[config.mk]
export PLATFORM = ihp-sg13g2
export DESIGN_NAME = fft_agu_cfg
export DESIGN_NICKNAME = d
export VERILOG_FILES = /design/src/rtl/fft_agu_cfg_pkg.sv /design/src/rtl/fft_agu_cfg_bfly.sv /design/src/rtl/fft_agu_cfg.sv
export SDC_FILE = /design/constraint.sdc
export NUM_CORES = 1
export LEC_CHECK = 0
export BUFFER_PORTS_ARGS = -buffer_cell sg13g2_buf_2
export CORE_MARGIN = 35
export CORE_UTILIZATION = 50
export CTS_BUF_LIST = sg13g2_buf_8 sg13g2_buf_16
export DETAILED_ROUTE_END_ITERATION = 6
export GPL_ROUTABILITY_DRIVEN = 1
export PLACE_DENSITY = 0.73
export SLEW_MARGIN = 0
export SYNTH_ARGS = -nofsm -noshare
export SYNTH_HDL_FRONTEND = slang
export SYNTH_SLANG_ARGS = --single-unit
[constraint.sdc]
create_clock -name clk -period 2.9 [get_ports clk]
set_input_delay 0.58 -clock clk [delete_from_list [all_inputs] [get_ports clk]]
set_output_delay 0.58 -clock clk [all_outputs]
set_load 0.05 [all_outputs]
[src/rtl/fft_agu_cfg_pkg.sv]
// fft_consts: shared constants and types for the runtime-configurable
// radix-2 DIT address generation unit (fft_agu_cfg) and its sub-module.
//   N_LOG2_MAX : log2 of the largest supported FFT size (twiddle ROM = N_MAX/2)
//   BFU_LAT    : butterfly unit + RAM write-back latency, used as the default
//                inter-stage flush length
//   agu_state_e: sequencer states
package fft_consts;

  localparam int N_LOG2_MAX = 10;
  localparam int BFU_LAT    = 2;

  typedef enum logic [1:0] {
    IDLE  = 2'd0,
    RUN   = 2'd1,
    FLUSH = 2'd2,
    DONE  = 2'd3
  } agu_state_e;

endpackage

[src/rtl/fft_agu_cfg_bfly.sv]
// agu_bfly_counter: butterfly index counters (j within group, g group index)
// for one stage of a radix-2 DIT FFT, plus the address/twiddle arithmetic.
// Ports:
//   clk, rst      : clock, synchronous active-high reset
//   s_i, l_i      : current stage and latched log2 FFT size
//   advance_i     : step to the next butterfly (issue handshake)
//   clear_i       : restart at butterfly 0 (new run / new stage / abort)
//   addr_a_o/b_o  : top/bottom leg RAM addresses
//   twiddle_idx_o : index into the N_MAX-sized twiddle ROM
//   last_o        : current butterfly is the last one of the stage
module agu_bfly_counter
  import fft_consts::*;
#(
  parameter int N_LOG2_MAX = fft_consts::N_LOG2_MAX,
  parameter int LOG2_W     = $clog2(N_LOG2_MAX + 1)
) (
  input  logic                    clk,
  input  logic                    rst,
  input  logic [LOG2_W-1:0]       s_i,
  input  logic [LOG2_W-1:0]       l_i,
  input  logic                    advance_i,
  input  logic                    clear_i,
  output logic [N_LOG2_MAX-1:0]   addr_a_o,
  output logic [N_LOG2_MAX-1:0]   addr_b_o,
  output logic [N_LOG2_MAX-2:0]   twiddle_idx_o,
  output logic                    last_o
);

  localparam int NL = N_LOG2_MAX;

  logic [NL-1:0] j_q, j_d;
  logic [NL-1:0] g_q, g_d;
  logic [NL-1:0] stride;
  logic [NL-1:0] g_last;
  logic          j_last;

  assign stride = NL'(1) << s_i;
  // Groups per stage is N / 2^(s+1) = 2^(L-1-s).
  assign g_last = (NL'(1) << (l_i - s_i - LOG2_W'(1))) - NL'(1);
  assign j_last = (j_q == stride - NL'(1));
  assign last_o = j_last && (g_q == g_last);

  assign addr_a_o = (g_q << (s_i + LOG2_W'(1))) + j_q;
  assign addr_b_o = addr_a_o + stride;
  // j * (N_MAX >> (s+1)) is a left shift; j < 2^s keeps it below N_MAX/2,
  // and it does not depend on L, so one ROM serves every size.
  assign twiddle_idx_o = (NL-1)'(j_q) << (LOG2_W'(NL - 1) - s_i);

  // NOTE: every variable assigned in always_comb gets a default first so no
  // path leaves it unassigned, which would otherwise infer a latch.
  always_comb begin
    j_d = j_q;
    g_d = g_q;
    if (clear_i) begin
      j_d = '0;
      g_d = '0;
    end else if (advance_i) begin
      if (j_last) begin
        j_d = '0;
        g_d = last_o ? '0 : g_q + NL'(1);
      end else begin
        j_d = j_q + NL'(1);
      end
    end
  end

  // NOTE: state registers use non-blocking assignments so every flop samples
  // values from before the edge, independent of statement order.
  always_ff @(posedge clk) begin
    if (rst) begin
      j_q <= '0;
      g_q <= '0;
    end else begin
      j_q <= j_d;
      g_q <= g_d;
    end
  end

endmodule

[src/rtl/fft_agu_cfg.sv]
// fft_agu_cfg: runtime-configurable radix-2 DIT address generation unit for
// an in-place ping-pong FFT of length 2^cfg_log2n (1 <= cfg_log2n <= N_LOG2_MAX).
// Ports:
//   clk, rst               : clock, synchronous active-high reset
//   start, abort           : run request (IDLE only) / abort from any state
//   cfg_log2n, cfg_inverse : size and direction, latched when start is taken
//   in_ready / in_valid    : butterfly issue handshake with the BFU
//   rd_addr_a, rd_addr_b   : RAM read addresses of the two butterfly legs
//   twiddle_idx, tw_conj   : twiddle ROM index and conjugate (inverse) flag
//   stage, bank_sel        : current stage and ping-pong read bank
//   result_bank            : bank holding the result while done=1
//   busy, done, cfg_err    : status; cfg_err pulses on an illegal size request
module fft_agu_cfg
  import fft_consts::*;
#(
  parameter int N_LOG2_MAX   = fft_consts::N_LOG2_MAX,
  parameter int FLUSH_CYCLES = fft_consts::BFU_LAT,
  parameter int LOG2_W       = $clog2(N_LOG2_MAX + 1)
) (
  input  logic                    clk,
  input  logic                    rst,
  input  logic                    start,
  input  logic                    abort,
  input  logic [LOG2_W-1:0]       cfg_log2n,
  input  logic                    cfg_inverse,
  input  logic                    in_ready,
  output logic                    in_valid,
  output logic [N_LOG2_MAX-1:0]   rd_addr_a,
  output logic [N_LOG2_MAX-1:0]   rd_addr_b,
  output logic [N_LOG2_MAX-2:0]   twiddle_idx,
  output logic                    tw_conj,
  output logic [LOG2_W-1:0]       stage,
  output logic                    bank_sel,
  output logic                    result_bank,
  output logic                    busy,
  output logic                    done,
  output logic                    cfg_err
);

  localparam int FCW = (FLUSH_CYCLES > 1) ? $clog2(FLUSH_CYCLES) : 1;

  agu_state_e        state_q, state_d;
  logic [LOG2_W-1:0] l_q, l_d;
  logic [LOG2_W-1:0] s_q, s_d;
  logic              inv_q, inv_d;
  logic              bank_q, bank_d;
  logic [FCW-1:0]    fcnt_q, fcnt_d;
  logic              cfg_err_q, cfg_err_d;

  logic                  cnt_clear;
  logic                  cnt_advance;
  logic                  cnt_last;
  logic                  cfg_legal;
  logic [N_LOG2_MAX-1:0] addr_a, addr_b;
  logic [N_LOG2_MAX-2:0] tw_idx;

  assign cfg_legal   = (cfg_log2n != '0) && (cfg_log2n <= LOG2_W'(N_LOG2_MAX));
  assign cnt_advance = (state_q == RUN) && in_ready;

  agu_bfly_counter #(
    .N_LOG2_MAX (N_LOG2_MAX),
    .LOG2_W     (LOG2_W)
  ) u_cnt (
    .clk           (clk),
    .rst           (rst),
    .s_i           (s_q),
    .l_i           (l_q),
    .advance_i     (cnt_advance),
    .clear_i       (cnt_clear),
    .addr_a_o      (addr_a),
    .addr_b_o      (addr_b),
    .twiddle_idx_o (tw_idx),
    .last_o        (cnt_last)
  );

  always_comb begin
    state_d   = state_q;
    l_d       = l_q;
    s_d       = s_q;
    inv_d     = inv_q;
    bank_d    = bank_q;
    fcnt_d    = fcnt_q;
    cfg_err_d = 1'b0;
    cnt_clear = 1'b0;

    if (abort && (state_q != IDLE)) begin
      state_d   = IDLE;
      s_d       = '0;
      bank_d    = 1'b0;
      cnt_clear = 1'b1;
    end else begin
      unique case (state_q)
        IDLE: begin
          // abort in IDLE only blocks acceptance of start this cycle.
          if (start && !abort) begin
            if (cfg_legal) begin
              l_d       = cfg_log2n;
              inv_d     = cfg_inverse;
              s_d       = '0;
              bank_d    = 1'b0;
              cnt_clear = 1'b1;
              state_d   = RUN;
            end else begin
              cfg_err_d = 1'b1;
            end
          end
        end
        RUN: begin
          if (in_ready && cnt_last) begin
            fcnt_d  = FCW'(FLUSH_CYCLES - 1);
            state_d = FLUSH;
          end
        end
        FLUSH: begin
          if (fcnt_q == '0) begin
            if (s_q == l_q - LOG2_W'(1)) begin
              state_d = DONE;
            end else begin
              s_d       = s_q + LOG2_W'(1);
              bank_d    = ~bank_q;
              cnt_clear = 1'b1;
              state_d   = RUN;
            end
          end else begin
            fcnt_d = fcnt_q - FCW'(1);
          end
        end
        DONE: begin
          // A start held high from the previous run must not restart it.
          if (!start) state_d = IDLE;
        end
        default: state_d = IDLE;
      endcase
    end
  end

  always_ff @(posedge clk) begin
    if (rst) begin
      state_q   <= IDLE;
      l_q       <= '0;
      s_q       <= '0;
      inv_q     <= 1'b0;
      bank_q    <= 1'b0;
      fcnt_q    <= '0;
      cfg_err_q <= 1'b0;
    end else begin
      state_q   <= state_d;
      l_q       <= l_d;
      s_q       <= s_d;
      inv_q     <= inv_d;
      bank_q    <= bank_d;
      fcnt_q    <= fcnt_d;
      cfg_err_q <= cfg_err_d;
    end
  end

  // Address and twiddle outputs are forced to 0 outside RUN so the read ports
  // and ROM see a quiet bus while nothing is issued.
  assign in_valid    = (state_q == RUN);
  assign rd_addr_a   = in_valid ? addr_a : '0;
  assign rd_addr_b   = in_valid ? addr_b : '0;
  assign twiddle_idx = in_valid ? tw_idx : '0;
  assign busy        = (state_q == RUN) || (state_q == FLUSH);
  assign tw_conj     = busy && inv_q;
  assign done        = (state_q == DONE);
  assign result_bank = done && !bank_q;
  assign stage       = s_q;
  assign bank_sel    = bank_q;
  assign cfg_err     = cfg_err_q;

endmodule

## Word-level counts from Yosys, hierarchy flattened

Cells that the tools add are included.

| word-level totals | value |
|---|---|
| bits in registers | 34 |
| input bits | 10 |
| output and inout port bits | 40 |
| logic and storage cells | 98 |

| operators by class | value |
|---|---|
| $add $sub $neg | 12 |
| order comparisons | 1 |
| equal/unequal tests | 12 |
| shift operators | 4 |
| multiplexer cells | 32 |
| bitwise logic cells | 4 |
| reductions and logical operators | 24 |

Operator list:

| cell | count |
|---|---|
| $mux W10 | 4 |
| $add A10 B1 Y10 const B | 2 |
| $add A10 B10 Y10 | 2 |
| $eq A10 B10 Y1 | 2 |
| $shl A1 B4 Y10 const A | 2 |
| $mux W4 | 4 |
| $mux W1 | 12 |
| $mux W2 | 6 |
| $ne A2 B2 Y1 const B | 5 |
| $reduce_and A5 Y1 | 2 |
| $shl A10 B4 Y10 | 1 |
| $sub A10 B1 Y10 const B | 1 |
| $sub A10 B2 Y10 const B | 1 |
| $mux W9 | 1 |
| $shl A9 B4 Y9 | 1 |
| $logic_and A1 B1 Y1 | 8 |
| $pmux W2 S4 | 1 |
| $pmux W4 S2 | 1 |
| $sub A4 B1 Y4 const B | 2 |
| $pmux W1 S2 | 3 |
| $reduce_bool A2 Y1 | 3 |
| $add A4 B1 Y4 const B | 1 |
| $eq A2 B2 Y1 const B | 2 |
| $eq A4 B4 Y1 | 1 |
| other kinds (16) | 21 |

## Longest topological paths before layout

Gate-level depths: netlist (run 1).

| depth | value |
|---|---|
| word-level depth | 9 |
| depth in mapped cells | 16 |
| depth with buffers taken out | 11 |

## By module

A second synthesis (run 1) with hierarchy kept.

| unflattened totals | value |
|---|---|
| cell total of the unflattened synthesis | 651 |
| area, all modules | 8,082.1 µm² |

Modules (own cells, without submodules):

| module | instances | cells an instance | area each (µm²) | sequential area each (µm²) |
|---|---|---|---|---|
| agu_bfly_counter | 1 | 516 | 6,247.8 | 979.8 |
| fft_agu_cfg | 1 | 135 | 1,834.3 | 685.8 |

## Worst setup path after synthesis (run 1)

Ideal clock, no wire load.

| timing path | value |
|---|---|
| path type | register to output |
| from | register s_q[1] (netlist: stage[1]) |
| to | output port rd_addr_b[9] |
| arrival time | 2,448 ps |
| required time | 2,320 ps |
| setup slack | -128 ps |
| stages on the path, launching flop included | 16 |
| buffers on the path | 4 |
| cells stage by stage | dfrbpq_1 buf_16 mux2_1 a22oi_1 nand2b_2 a21oi_2 or4_1 buf_4 o21ai_1 buf_4 o21ai_1 mux2_1 or3_1 buf_4 a221oi_1 mux2_1 |

| on the way | value |
|---|---|
| word-level cells in the longest chain between the ends | 5 |
| elaborated cells between the ends (all ways) | 6 |
| classes of those cells | add/sub (3); shift (2); mux (1) |

Ends and longest elaborated chain:

| element | line | source |
|---|---|---|
| from (decl) | fft_agu_cfg.sv:44 | `logic [LOG2_W-1:0] s_q, s_d;` |
| from (signal assigned) | fft_agu_cfg.sv:141 | `s_q <= '0;` |
| from (signal assigned) | fft_agu_cfg.sv:149 | `s_q <= s_d;` |
| $add A4 B1 Y4 | fft_agu_cfg_bfly.sv:43 | `assign addr_a_o = (g_q << (s_i + LOG2_W'(1))) + j_q;` |
| $shl A10 B4 Y10 | fft_agu_cfg_bfly.sv:43 |  |
| $add A10 B10 Y10 | fft_agu_cfg_bfly.sv:43 |  |
| $add A10 B10 Y10 * | fft_agu_cfg_bfly.sv:44 | `assign addr_b_o = addr_a_o + stride;` |
| $mux W10 * | fft_agu_cfg.sv:161 | `assign rd_addr_b = in_valid ? addr_b : '0;` |
| to (decl) | fft_agu_cfg.sv:29 | `output logic [N_LOG2_MAX-1:0] rd_addr_b,` |

Every way passes the cells marked *; elsewhere a longest branch is shown, timed or not.

## Worst setup path in the final report (run 1)

Ends and elaborated chain as after synthesis.

==> results of run 1 <==
## worst min-delay path, delay by kind of cell, from the launching register on
family           cells  cell delay, ns
AO/OA/AOI/OAI        1            0.05
flip-flops           1            0.17
AND/OR/NAND/NOR      1            0.04
## path summary, 6_finish.rpt
| check | start | end | slack [ns] | cells past startpoint |
|---|---|---|---|---|
| hold reg to reg | inv_q | inv_q | 0.30 | 2 |
| setup / recovery | stage[1] | rd_addr_b[9] | -0.12 | 15 |
| hold / removal | inv_q | inv_q | 0.30 | 2 |
| setup reg to reg | stage[2] | u_cnt.g_q[9] | 0.24 | 15 |
## state kept, by name, summed over array words and instances (netlist names)
register,count
bank_sel,1
stage,4
cfg_err,1
state_q,2
u_cnt.j_q,10
inv_q,1
u_cnt.g_q,10
l_q,4
fcnt_q,1
## logic make-up after synthesis
| kind of cell | after synthesis | synth area share |
|---|---|---|
| DFF | 34 | 0.208 |
| AOI/OAI and AO/OA | 147 | 0.188 |
| buffers and inverters | 88 | 0.0891 |
| and+or+nand+nor | 307 | 0.341 |
| other | 1 | 0.000904 |
| muxes | 28 | 0.0807 |
| xor gates and xnor gates | 51 | 0.0923 |
## metrics by stage
| step | TNS, ns | hold slack, ns | cell area (um2) |
|---|---|---|---|
| finish | -0.335 | 0.303 | 9440 |
| global route | -0.973 | 0.320 | 9440 |
| CTS | -0.0553 | 0.307 | 9330 |
| detailed placement | -0.0190 | 0.297 | 8790 |
| global placement | 0 | 0.292 | 8790 |
| floorplan | 0 | 0.282 | 8270 |
## layout by cell type, fill, tap and decap left out, drive strengths merged, types with 14 or more instances in the layout
cell | netlist | layout
inv | 26 | 32
dfrbpq | 34 | 34
a21oi | 56 | 56
nor3 | 24 | 24
nor2 | 87 | 87
buf | 62 | 174
and2 | 22 | 22
tiehi | 1 | 34
o21ai | 45 | 45
nand3 | 17 | 17
nand2 | 60 | 60
nor4 | 14 | 14
nand2b | 17 | 17
mux2 | 21 | 21
a22oi | 16 | 16
xnor2 | 38 | 38
a21o | 17 | 17
## power breakdown
| part | internal (mW) | switching (mW) |
|---|---|---|
| Sequential | 0.642 | 0.00392 |
| Combinational | 0.0341 | 0.0602 |
| Clock | 0.234 | 0.148 |
| Total | 0.910 | 0.212 |
## routing by layer
metal / routed length [um] / vias to the layer above / GRT usage / share of wire
Metal1: - / 2558 / - / -
Metal2: 9780 / 2308 / 0.164 / 0.48
Metal3: 9250 / 248 / 0.112 / 0.45
Metal4: 1350 / 16 / 0.00365 / 0.066
Metal5: 96 / - / 0 / 0.0047
## layout make-up
cell class                 count  area [um2]
sequential                    34        1680
inverter                      26         143
multi-input combinational    533        5720
tie                           34         247
timing repair buffer         165        1400
clock inverter                 6        32.7
fill                         861        5830
clock buffer                   9         212
## timing repair
item / in CTS / in global routing
gates resized for setup: 25 / 9
endpoints found under the setup margin: 3 / 12
cloned: 0 / 0
pin swaps: 16 / 14
setup buffers: 22 / 9
==> metrics.txt, run 1 <==
most used cell, CP=buf_2; die height=197 um; Routed Antenna Nets=0; die area=0.0387 mm2; cts bufs inserted=9; routed via count=~5100; CTS tree=built; failing checks=setup timing; pwr dens=between 100 and 150 mW/mm2; most common flop cell mapped by yosys=dfrbpq_1; DR WL/cell=between 20 and 30 um; n_diodes=0; post-synthesis register bit count=34; GP Congestion=0.506; Finished Layout Cells=807; initial antenna violation count=0; Max Cap Violations=0; tap cells=0; Setup Viol. Count Final=3; yosys warns=1; PortBufs=a little under 50; clock latency at the later pin of the worst-skew pair=0.17 ns; max incr delay on CP=around 0.27 ns; Worst path slowest cell=or4_1; H-tree level count=3; Vias/cell=6.36; Setup WS pre-CTS=-0.0190 ns; biggest area consumer among synthesized cells=dfrbpq_1; Final Hold Fails=0; Worst IR Drop VDD=0.00261 V; worst path bufs/invs=4; vias in the first global route=4857; first-pass GRT wire length=31.9 mm; CP required=2.32 ns; row count=32; kind of critical path=flip-flop to output pin; Pins Over Slew Limit=0; Synth top area share=0.208; CP Capture Type=output pin; Arrival @ worst endpoint=2.44 ns; Die Wd=roughly 200 um; RSZ-0062 raised after global routing=true; largest net degree at the start of global routing=9; Max clock buf depth=2; most common cell in the netlist=nor2_1; WL final=20.5 mm; area grow syn2layout=17.6%; Max-slew headroom=0.868; Final Cycle Share=1.04; Cell Chain, Critical Path=mux2_1 -> a22oi_1 -> buf_1 -> nand3b_1 -> o21ai_1 -> or4_1 -> buf_2 -> buf_2 -> xnor2_1 -> nor2_1 -> a21oi_2 -> or3_1 -> a221oi_1 -> mux2_2 -> buf_8; num ports=50; Post-Place Cells=762; sequential fraction of the synthesis area=0.208; # clock sinks=34; CP top delay family=simple AND/OR/NAND/NOR gates; fin nets=roughly 810; Cell Area, Synth=approximately 0.008 mm2; min-delay worst type=flip-flop to flip-flop; Final Util=0.618; distinct cell type count after synthesis=39; status=complete, but fails checks; proportion of layout cells with a drive suffix above 1=0.128; GRT Total Usage=0.0686; core area=0.0153 mm2; Initial DRC Count=362; max-fanout violation count=0; clk slew on worst S/H paths=roughly 0.030 ns; synth top area cells=dfrbpq_1 (21%), nor2_1 (7.8%), xnor2_1 (6.9%); element type at the critical path start=flip-flop; Overflow after GRT=0; crit path max fanout=6; Fmax=331 MHz; half-perimeter wire length after placement=approximately 16 mm; Static Leak=a little over 400 nW; total power=1.12 mW; Period minus WS final=3.02 ns; Root Buffer=buf_8; starting density of the core=0.526; Mapped Cells=~660; Tightest Pin Transition=roughly 0.33 ns; cts hold-fix bufs=0; Syn Area/Cell=12.2 um2; # DRC=0; final worst slack=-0.122 ns; DR pass1 iterations=5; clk_skew=roughly 0.0042 ns; most frequent cells after synthesis=nor2_1 (86), nand2_1 (60), a21oi_1 (53)
No activity file was read; power rests on OpenSTA's default activity.
==> run 2: changes to the inputs <==
--- a/config.mk
+++ b/config.mk
@@ -11,7 +11,7 @@
 export CTS_BUF_LIST = sg13g2_buf_8 sg13g2_buf_16
 export DETAILED_ROUTE_END_ITERATION = 6
 export GPL_ROUTABILITY_DRIVEN = 1
-export PLACE_DENSITY = 0.73
+export PLACE_DENSITY = 0.69
 export SLEW_MARGIN = 0
 export SYNTH_ARGS = -nofsm -noshare
 export SYNTH_HDL_FRONTEND = slang
==> run 2 against run 1 <==
Effect of this change: the run still ends with setup timing unresolved; highest routed layer is now Metal4; via count grew 0.62%; first-iteration DRC count shrank 4.4%; largest cell class unchanged; design area grew 1.5%; largest power group unchanged; wire length grew 1.6%; power shrank 0.42%; clock-buffer cell count is the same.
==> metrics.txt, run 2 (same netlist as run 1, synthesis figures left out) <==
kind of critical path=flip-flop to output pin (unchanged); first-pass GRT wire length=32.3 mm (was 31.9 mm); proportion of layout cells with a drive suffix above 1=0.140 (was 0.128); n_diodes=0 (unchanged); Max Cap Violations=0 (unchanged); starting density of the core=0.526 (unchanged); cts bufs inserted=9 (unchanged); Overflow after GRT=0 (unchanged); vias in the first global route=4854 (was 4857); # clock sinks=34 (unchanged); fin nets=818 (was 813); CP required=2.32 ns (about the same); leading cell type in the layout, fill and taps excluded=buf_1 (unchanged); most frequent cells in the layout=buf_1 (99), nor2_1 (85), nand2_1 (60) (was buf_1 (103), nor2_1 (86), nand2_1 (60)); Die Wd=197 um (unchanged); Cell Chain, Critical Path=or2_1 -> a21o_1 -> a22oi_1 -> buf_2 -> a21oi_2 -> or4_1 -> a21o_1 -> nor4_2 -> nand4_1 -> or3_1 -> a221oi_1 -> mux2_2 -> buf_8 (was mux2_1 -> a22oi_1 -> buf_1 -> nand3b_1 -> o21ai_1 -> or4_1 -> buf_2 -> buf_2 -> xnor2_1 -> nor2_1 -> a21oi_2 -> or3_1 -> a221oi_1 -> mux2_2 -> buf_8); RSZ-0062 raised after global routing=true (unchanged); CP Capture Type=output pin (unchanged); initial antenna violation count=0 (unchanged); Largest regs=u_cnt.g_q (10), u_cnt.j_q (10) (unchanged); fin area=0.00958 mm2 (was 0.00944 mm2); tap cells=0 (unchanged); row count=32 (unchanged); Pins Over Slew Limit=0 (unchanged); GP Congestion=0.510 (was 0.506); pwr dens=117 mW/mm2 (was 119 mW/mm2); Tightest Pin Transition=0.310 ns (was 0.331 ns); Max-slew headroom=0.877 (was 0.868); area grow syn2layout=19.4% (was 17.6%); min-delay worst type=flip-flop to flip-flop (unchanged); most used cell, CP=a21o_1 (was buf_2); Max clock buf depth=2 (unchanged); half-perimeter wire length after placement=16.4 mm (about the same); WL final=20.8 mm (was 20.5 mm); PortBufs=49 (unchanged); core area=0.0153 mm2 (unchanged); failing checks=setup timing (unchanged); clk slew on worst S/H paths=0.03 ns (about the same); max incr delay on CP=0.28 ns (was 0.27 ns); Vias/cell=6.36 (about the same); Root Buffer=buf_8 (unchanged); cts hold-fix bufs=0 (unchanged); CTS tree=built (unchanged); status=complete, but fails checks (unchanged); clk_skew=0.00544 ns (was 0.00417 ns); # DRC=0 (unchanged); GRT Total Usage=0.0702 (was 0.0686); element type at the critical path start=flip-flop (unchanged); Setup Viol. Count Final=3 (unchanged); Worst IR Drop VDD=0.00263 V (was 0.00261 V); die height=197 um (unchanged); Final Util=0.627 (was 0.618); final worst slack=-0.157 ns (was -0.122 ns); clock latency at the later pin of the worst-skew pair=0.17 ns (about the same); H-tree level count=3 (unchanged); DR pass1 iterations=4 (was 5); Initial DRC Count=346 (was 362); DR WL/cell=25.6 um (was 25.4 um); Static Leak=392 nW (was 406 nW); Worst path slowest cell=or4_1 (unchanged); crit path max fanout=4 (was 6); largest net degree at the start of global routing=9 (unchanged); Final Cycle Share=1.05 (was 1.04); Routed Antenna Nets=0 (unchanged); Final Hold Fails=0 (unchanged); Arrival @ worst endpoint=2.48 ns (was 2.44 ns); Period minus WS final=3.06 ns (was 3.02 ns); die area=0.0387 mm2 (unchanged); max-fanout violation count=0 (unchanged); num ports=50 (unchanged); Placed Area=0.00881 mm2 (was 0.00879 mm2); routed via count=5162 (was 5130); Fmax=327 MHz (was 331 MHz)
run 2: cell types whose count changed in the layout (fill, tap and decap cells not counted), moves of 3 or more:
cell / previous run / this run
nor3_1: 21 / 18
nor3_2: 3 / 6
buf_1: 103 / 99
buf_2: 53 / 57
buf_8: 14 / 19
run 2: report_power, final:
part	internal, mW	switching, mW
combinational	0.0339	0.0589
sequential	0.642	0.00416
clock	0.234	0.145
run 2: layer usage:
layer   global-route usage  wire length (um)  up-vias
Metal1                   -                 -     2567
Metal2               0.169             10100     2349
Metal3               0.113              9430      246
Metal4             0.00409              1320        0
Metal5                   0                 0        -
run 2: area by class of cell:
class / instances / area [um2]
sequential: 34 / 1680
timing repair buffer: 170 / 1530
multi-input combinational: 533 / 5740
clock buffer: 9 / 212
fill: 904 / 5690
tie: 34 / 247
clock inverter: 6 / 32.7
inverter: 26 / 143
run 2: through the flow:
step / hold WS [ns] / cells / total power [mW] / TNS, ns / worst slack (ns)
after global placement: 0.299 / 767 / 0.741 / 0 / 0.0559
after CTS: 0.313 / 801 / 1.13 / -0.127 / -0.0729
after detailed placement: 0.304 / 767 / 0.743 / -0.0762 / -0.0483
after global routing: 0.333 / 812 / 1.16 / -1.13 / -0.305
after floorplan: 0.282 / 689 / 0.719 / 0 / 0.0159
final: 0.314 / 812 / 1.12 / -0.430 / -0.157
run 2: critical path: cells and delay by family, from the launching register on:
family	cells	cell delay, ns
buffers and inverters	2	0.24
multiplexers	1	0.23
flip-flops	1	0.19
AO/OA/AOI/OAI	5	0.73
AND/OR/NAND/NOR	5	0.91
run 2: worst paths after layout:
path | cells after the start | slack (ns) | end | from
hold reg to reg | 2 | 0.31 | inv_q | inv_q
setup / recovery | 13 | -0.16 | rd_addr_b[9] | u_cnt.j_q[1]
hold / removal | 2 | 0.31 | inv_q | inv_q
setup reg to reg | 14 | 0.30 | u_cnt.g_q[0] | stage[1]
run 2: repair_timing:
action / CTS / global route
endpoints found under the setup margin: 4 / 17
pin swaps: 7 / 16
setup buffers: 20 / 15
gates resized for setup: 26 / 24
==> run 3: changes to the inputs <==
--- a/config.mk
+++ b/config.mk
@@ -5,6 +5,7 @@
 export SDC_FILE = /design/constraint.sdc
 export NUM_CORES = 1
 export LEC_CHECK = 0
+export ABC_AREA = 1
 export BUFFER_PORTS_ARGS = -buffer_cell sg13g2_buf_2
 export CORE_MARGIN = 35
 export CORE_UTILIZATION = 50
@@ -15,4 +16,6 @@
 export SLEW_MARGIN = 0
 export SYNTH_ARGS = -nofsm -noshare
 export SYNTH_HDL_FRONTEND = slang
+export SYNTH_HIERARCHICAL = 1
 export SYNTH_SLANG_ARGS = --single-unit
+export TNS_END_PERCENT = 1
==> run 3 against run 2 <==
Effect of this change: design area fell by 4.6%; clock skew barely moved; final cell count rose by 7.3%; setup slack got worse by 0.096 ns; the run still ends with setup timing unresolved; area after synthesis fell by 11%; critical path type unchanged; power rose by 120%; via count fell by 3.7%; wire length fell by 8.5%; critical endpoint is now rd_addr_b[2].
==> metrics.txt, run 3 <==
Metal4 Use GR=0.00275 (was 0.00409); largest family of logic cells by synthesized area=simple AND/OR/NAND/NOR gates (unchanged); FF-to-FF End=state_q[1] (was u_cnt.g_q[0]); Setup Viol. Count Final=13 (was 3); Storage cell area=0.00167 mm2 (was 0.00168 mm2); half-perimeter wire length after placement=13.7 mm (was 16.4 mm); cts bufs inserted=9 (unchanged); multiplexer share of the synthesized area=0.00254 (was 0.0807); post-synthesis compound-gate area fraction=0.142 (was 0.188); CP required=2.32 ns (about the same); starting density of the core=0.528 (was 0.526); reg2reg setup slack=-0.17 ns (was 0.30 ns); row count=30 (was 32); proportion of layout cells with a drive suffix above 1=0.168 (was 0.140); Max-slew headroom=0.885 (was 0.877); Synth top area share=0.233 (was 0.208); Mapped Cells=654 (was 656); WHS Endpoint=fcnt_q (was inv_q); Overflow after GRT=0 (unchanged); Static Leak=321 nW (was 392 nW); DR WL/cell=21.8 um (was 25.6 um); GRT Total Usage=0.0686 (was 0.0702); post-synthesis register bit count=34 (unchanged); Period minus WS final=3.15 ns (was 3.06 ns); Tightest Pin Transition=0.289 ns (was 0.310 ns); Max Cap Violations=0 (unchanged); n_diodes=0 (unchanged); kind of critical path=flip-flop to output pin (unchanged); clk_skew=0.00519 ns (was 0.00544 ns); RSZ-0062 raised after global routing=true (unchanged); biggest area consumer among synthesized cells=dfrbpq_1 (unchanged); clock latency at the later pin of the worst-skew pair=0.18 ns (was 0.17 ns); Max clock buf depth=2 (unchanged); largest net degree at the start of global routing=9 (unchanged); # DRC=0 (unchanged); Root Buffer=buf_8 (unchanged); XOR/XNOR Fraction of Synth Area=0.0974 (was 0.0923); Worst IR Drop VDD=0.00457 V (was 0.00263 V); max-fanout violation count=0 (unchanged); initial antenna violation count=0 (unchanged); Pins Over Slew Limit=0 (unchanged); area grow syn2layout=27.7% (was 19.4%); synth top area cells=dfrbpq_1 (23%), nand2_1 (11%), nor2_1 (8.4%) (was dfrbpq_1 (21%), nor2_1 (7.8%), xnor2_1 (6.9%)); most frequent cells in the layout=buf_1 (123), nand2_1 (106), inv_1 (93) (was buf_1 (99), nor2_1 (85), nand2_1 (60)); Final Cycle Share=1.09 (was 1.05); first-pass GRT wire length=29.1 mm (was 32.3 mm); H-tree level count=3 (unchanged); Metal2 usage=0.177 (was 0.169); GP Congestion=0.504 (was 0.510); PortBufs=49 (unchanged); hold depth=2 (unchanged); Routed Antenna Nets=0 (unchanged); Cell Area, Synth=0.00716 mm2 (was 0.00803 mm2); tap cells=0 (unchanged); min-delay worst type=flip-flop to flip-flop (unchanged); WL final=19.0 mm (was 20.8 mm); Fmax=317 MHz (was 327 MHz); pwr dens=266 mW/mm2 (was 117 mW/mm2); core area=0.0136 mm2 (was 0.0153 mm2); die height=190 um (was 197 um); busiest layer in global routing=Metal2 (unchanged); num ports=50 (unchanged); die area=0.0360 mm2 (was 0.0387 mm2); Hold WS=0.322 ns (was 0.314 ns); most common flop cell mapped by yosys=dfrbpq_1 (unchanged); cts hold-fix bufs=0 (unchanged); most frequent cells after synthesis=nand2_1 (113), inv_1 (88), nor2_1 (83) (was nor2_1 (86), nand2_1 (60), a21oi_1 (53)); Arrival @ worst endpoint=2.57 ns (was 2.48 ns); fillers=742 (was 904); Die Wd=190 um (was 197 um); clk slew on worst S/H paths=0.03 ns (about the same); reg2reg start=stage[0] (was stage[1]); leading cell type in the layout, fill and taps excluded=buf_1 (unchanged); Initial DRC Count=320 (was 346); simple-gate share of the synthesized area=0.417 (was 0.341); Vias/cell=5.71 (was 6.36); routed via count=4972 (was 5162); failing checks=setup timing (unchanged); fin nets=876 (was 818); crit path max fanout=6 (was 4); status=complete, but fails checks (unchanged); Metal3 usage=0.102 (was 0.113); DR pass1 iterations=4 (unchanged); vias in the first global route=4591 (was 4854); # clock sinks=34 (unchanged); Syn Area/Cell=10.9 um2 (was 12.2 um2); CP Capture Type=output pin (unchanged); yosys warns=4 (was 1); most common cell in the netlist=nand2_1 (was nor2_1); TNS Setup=-1.57 ns (was -0.430 ns); distinct cell type count after synthesis=36 (was 39); final worst slack=-0.253 ns (was -0.157 ns); sequential fraction of the synthesis area=0.233 (was 0.208); Reg2Reg Depth=30 (was 14); worst hold start=fcnt_q (was inv_q); Multi-input gate area=0.00482 mm2 (was 0.00574 mm2); element type at the critical path start=flip-flop (unchanged); Final Hold Fails=0 (unchanged); Final Util=0.674 (was 0.627); Largest regs=u_cnt/g_q (10), u_cnt/j_q (10) (was u_cnt.g_q (10), u_cnt.j_q (10)); CTS tree=built (unchanged)
[run 3: cell count changes in the layout (fill, tap and decap cells not counted), moves of 8 or more]
cell,previous run,this run
buf_1,99,123
inv_1,31,93
a21oi_1,49,30
nor2b_1,11,35
nor2_2,2,11
a22oi_1,16,7
nand2_2,0,29
nand2b_1,16,8
and2_1,22,3
nand3_1,17,34
a21o_1,17,3
mux2_1,20,1
or2_1,12,1
nand2_1,60,106
[run 3: routing by layer]
metal   vias to the layer above  part of all wire  wire, um
Metal3                      308              0.40      7560
Metal1                     2500                 -         -
Metal2                     2160              0.50      9600
Metal4                        4             0.097      1850
Metal5                        -            0.0012        22
[run 3: logic make-up after synthesis]
kind of cell | Yosys count
other | 2
flip-flops | 34
multiplexers | 1
AND/OR/NAND/NOR | 354
XOR/XNOR | 48
buffers and inverters | 114
AO/OA/AOI/OAI | 101
[run 3: how the worst max path moves through the flow]
stage                        end  depth (start not counted)  slack (ns)          from
global route        rd_addr_b[2]                         24       -0.41      stage[0]
floorplan           rd_addr_b[9]                         21      0.0008      stage[3]
finish              rd_addr_b[2]                         24       -0.25      stage[0]
global placement    rd_addr_b[9]                         22        0.10  u_cnt/g_q[1]
CTS                 rd_addr_b[9]                         23       -0.04      stage[0]
detailed placement  rd_addr_b[9]                         21       0.007      stage[0]
[run 3: timing repair]
item,4_1_cts,5_1_grt
setup buffers,93,15
resized for setup,24,32
pin swaps,26,18
endpoints found under the setup margin,2,29
[run 3: critical path, stage by stage, from the launching register on]
cell and delay (ns):
dfrbpq_2 0.22, nand3_1 0.19, buf_2 0.14, nand2_2 0.06, nand2_2 0.07, nor2_2 0.07, xnor2_1 0.14, xor2_1 0.20
nor2_2 0.07, buf_1 0.09, buf_1 0.07, buf_1 0.07, buf_1 0.07, buf_1 0.07, buf_1 0.06, buf_2 0.07
buf_2 0.07, buf_2 0.07, buf_2 0.07, buf_2 0.07, buf_2 0.07, nor2b_2 0.06, xnor2_1 0.09, nor2b_2 0.13
buf_8 0.10
[run 3: cell type report]
cell class | instances | share of cell area
multi-input combinational | 504 | 0.527
sequential | 34 | 0.183
timing repair buffer | 191 | 0.180
inverter | 92 | 0.0560
tie | 34 | 0.0270
clock buffer | 9 | 0.0232
clock inverter | 7 | 0.00417
[run 3: power breakdown]
| part | switching, mW | internal, mW |
|---|---|---|
| sequential | 0.0277 | 0.690 |
| combinational | 0.840 | 0.492 |
| clock | 0.149 | 0.235 |
| total | 1.02 | 1.42 |
[run 3: through the flow]
stage	area (um2)	std cells	worst slack, ns	total power [mW]
floorplan	7400	686	0.000756	1.61
global placement	7870	751	0.104	1.84
detailed placement	7870	751	0.00669	1.86
CTS	8920	859	-0.0368	2.35
global route	9140	871	-0.411	2.59
finish	9140	871	-0.253	2.43
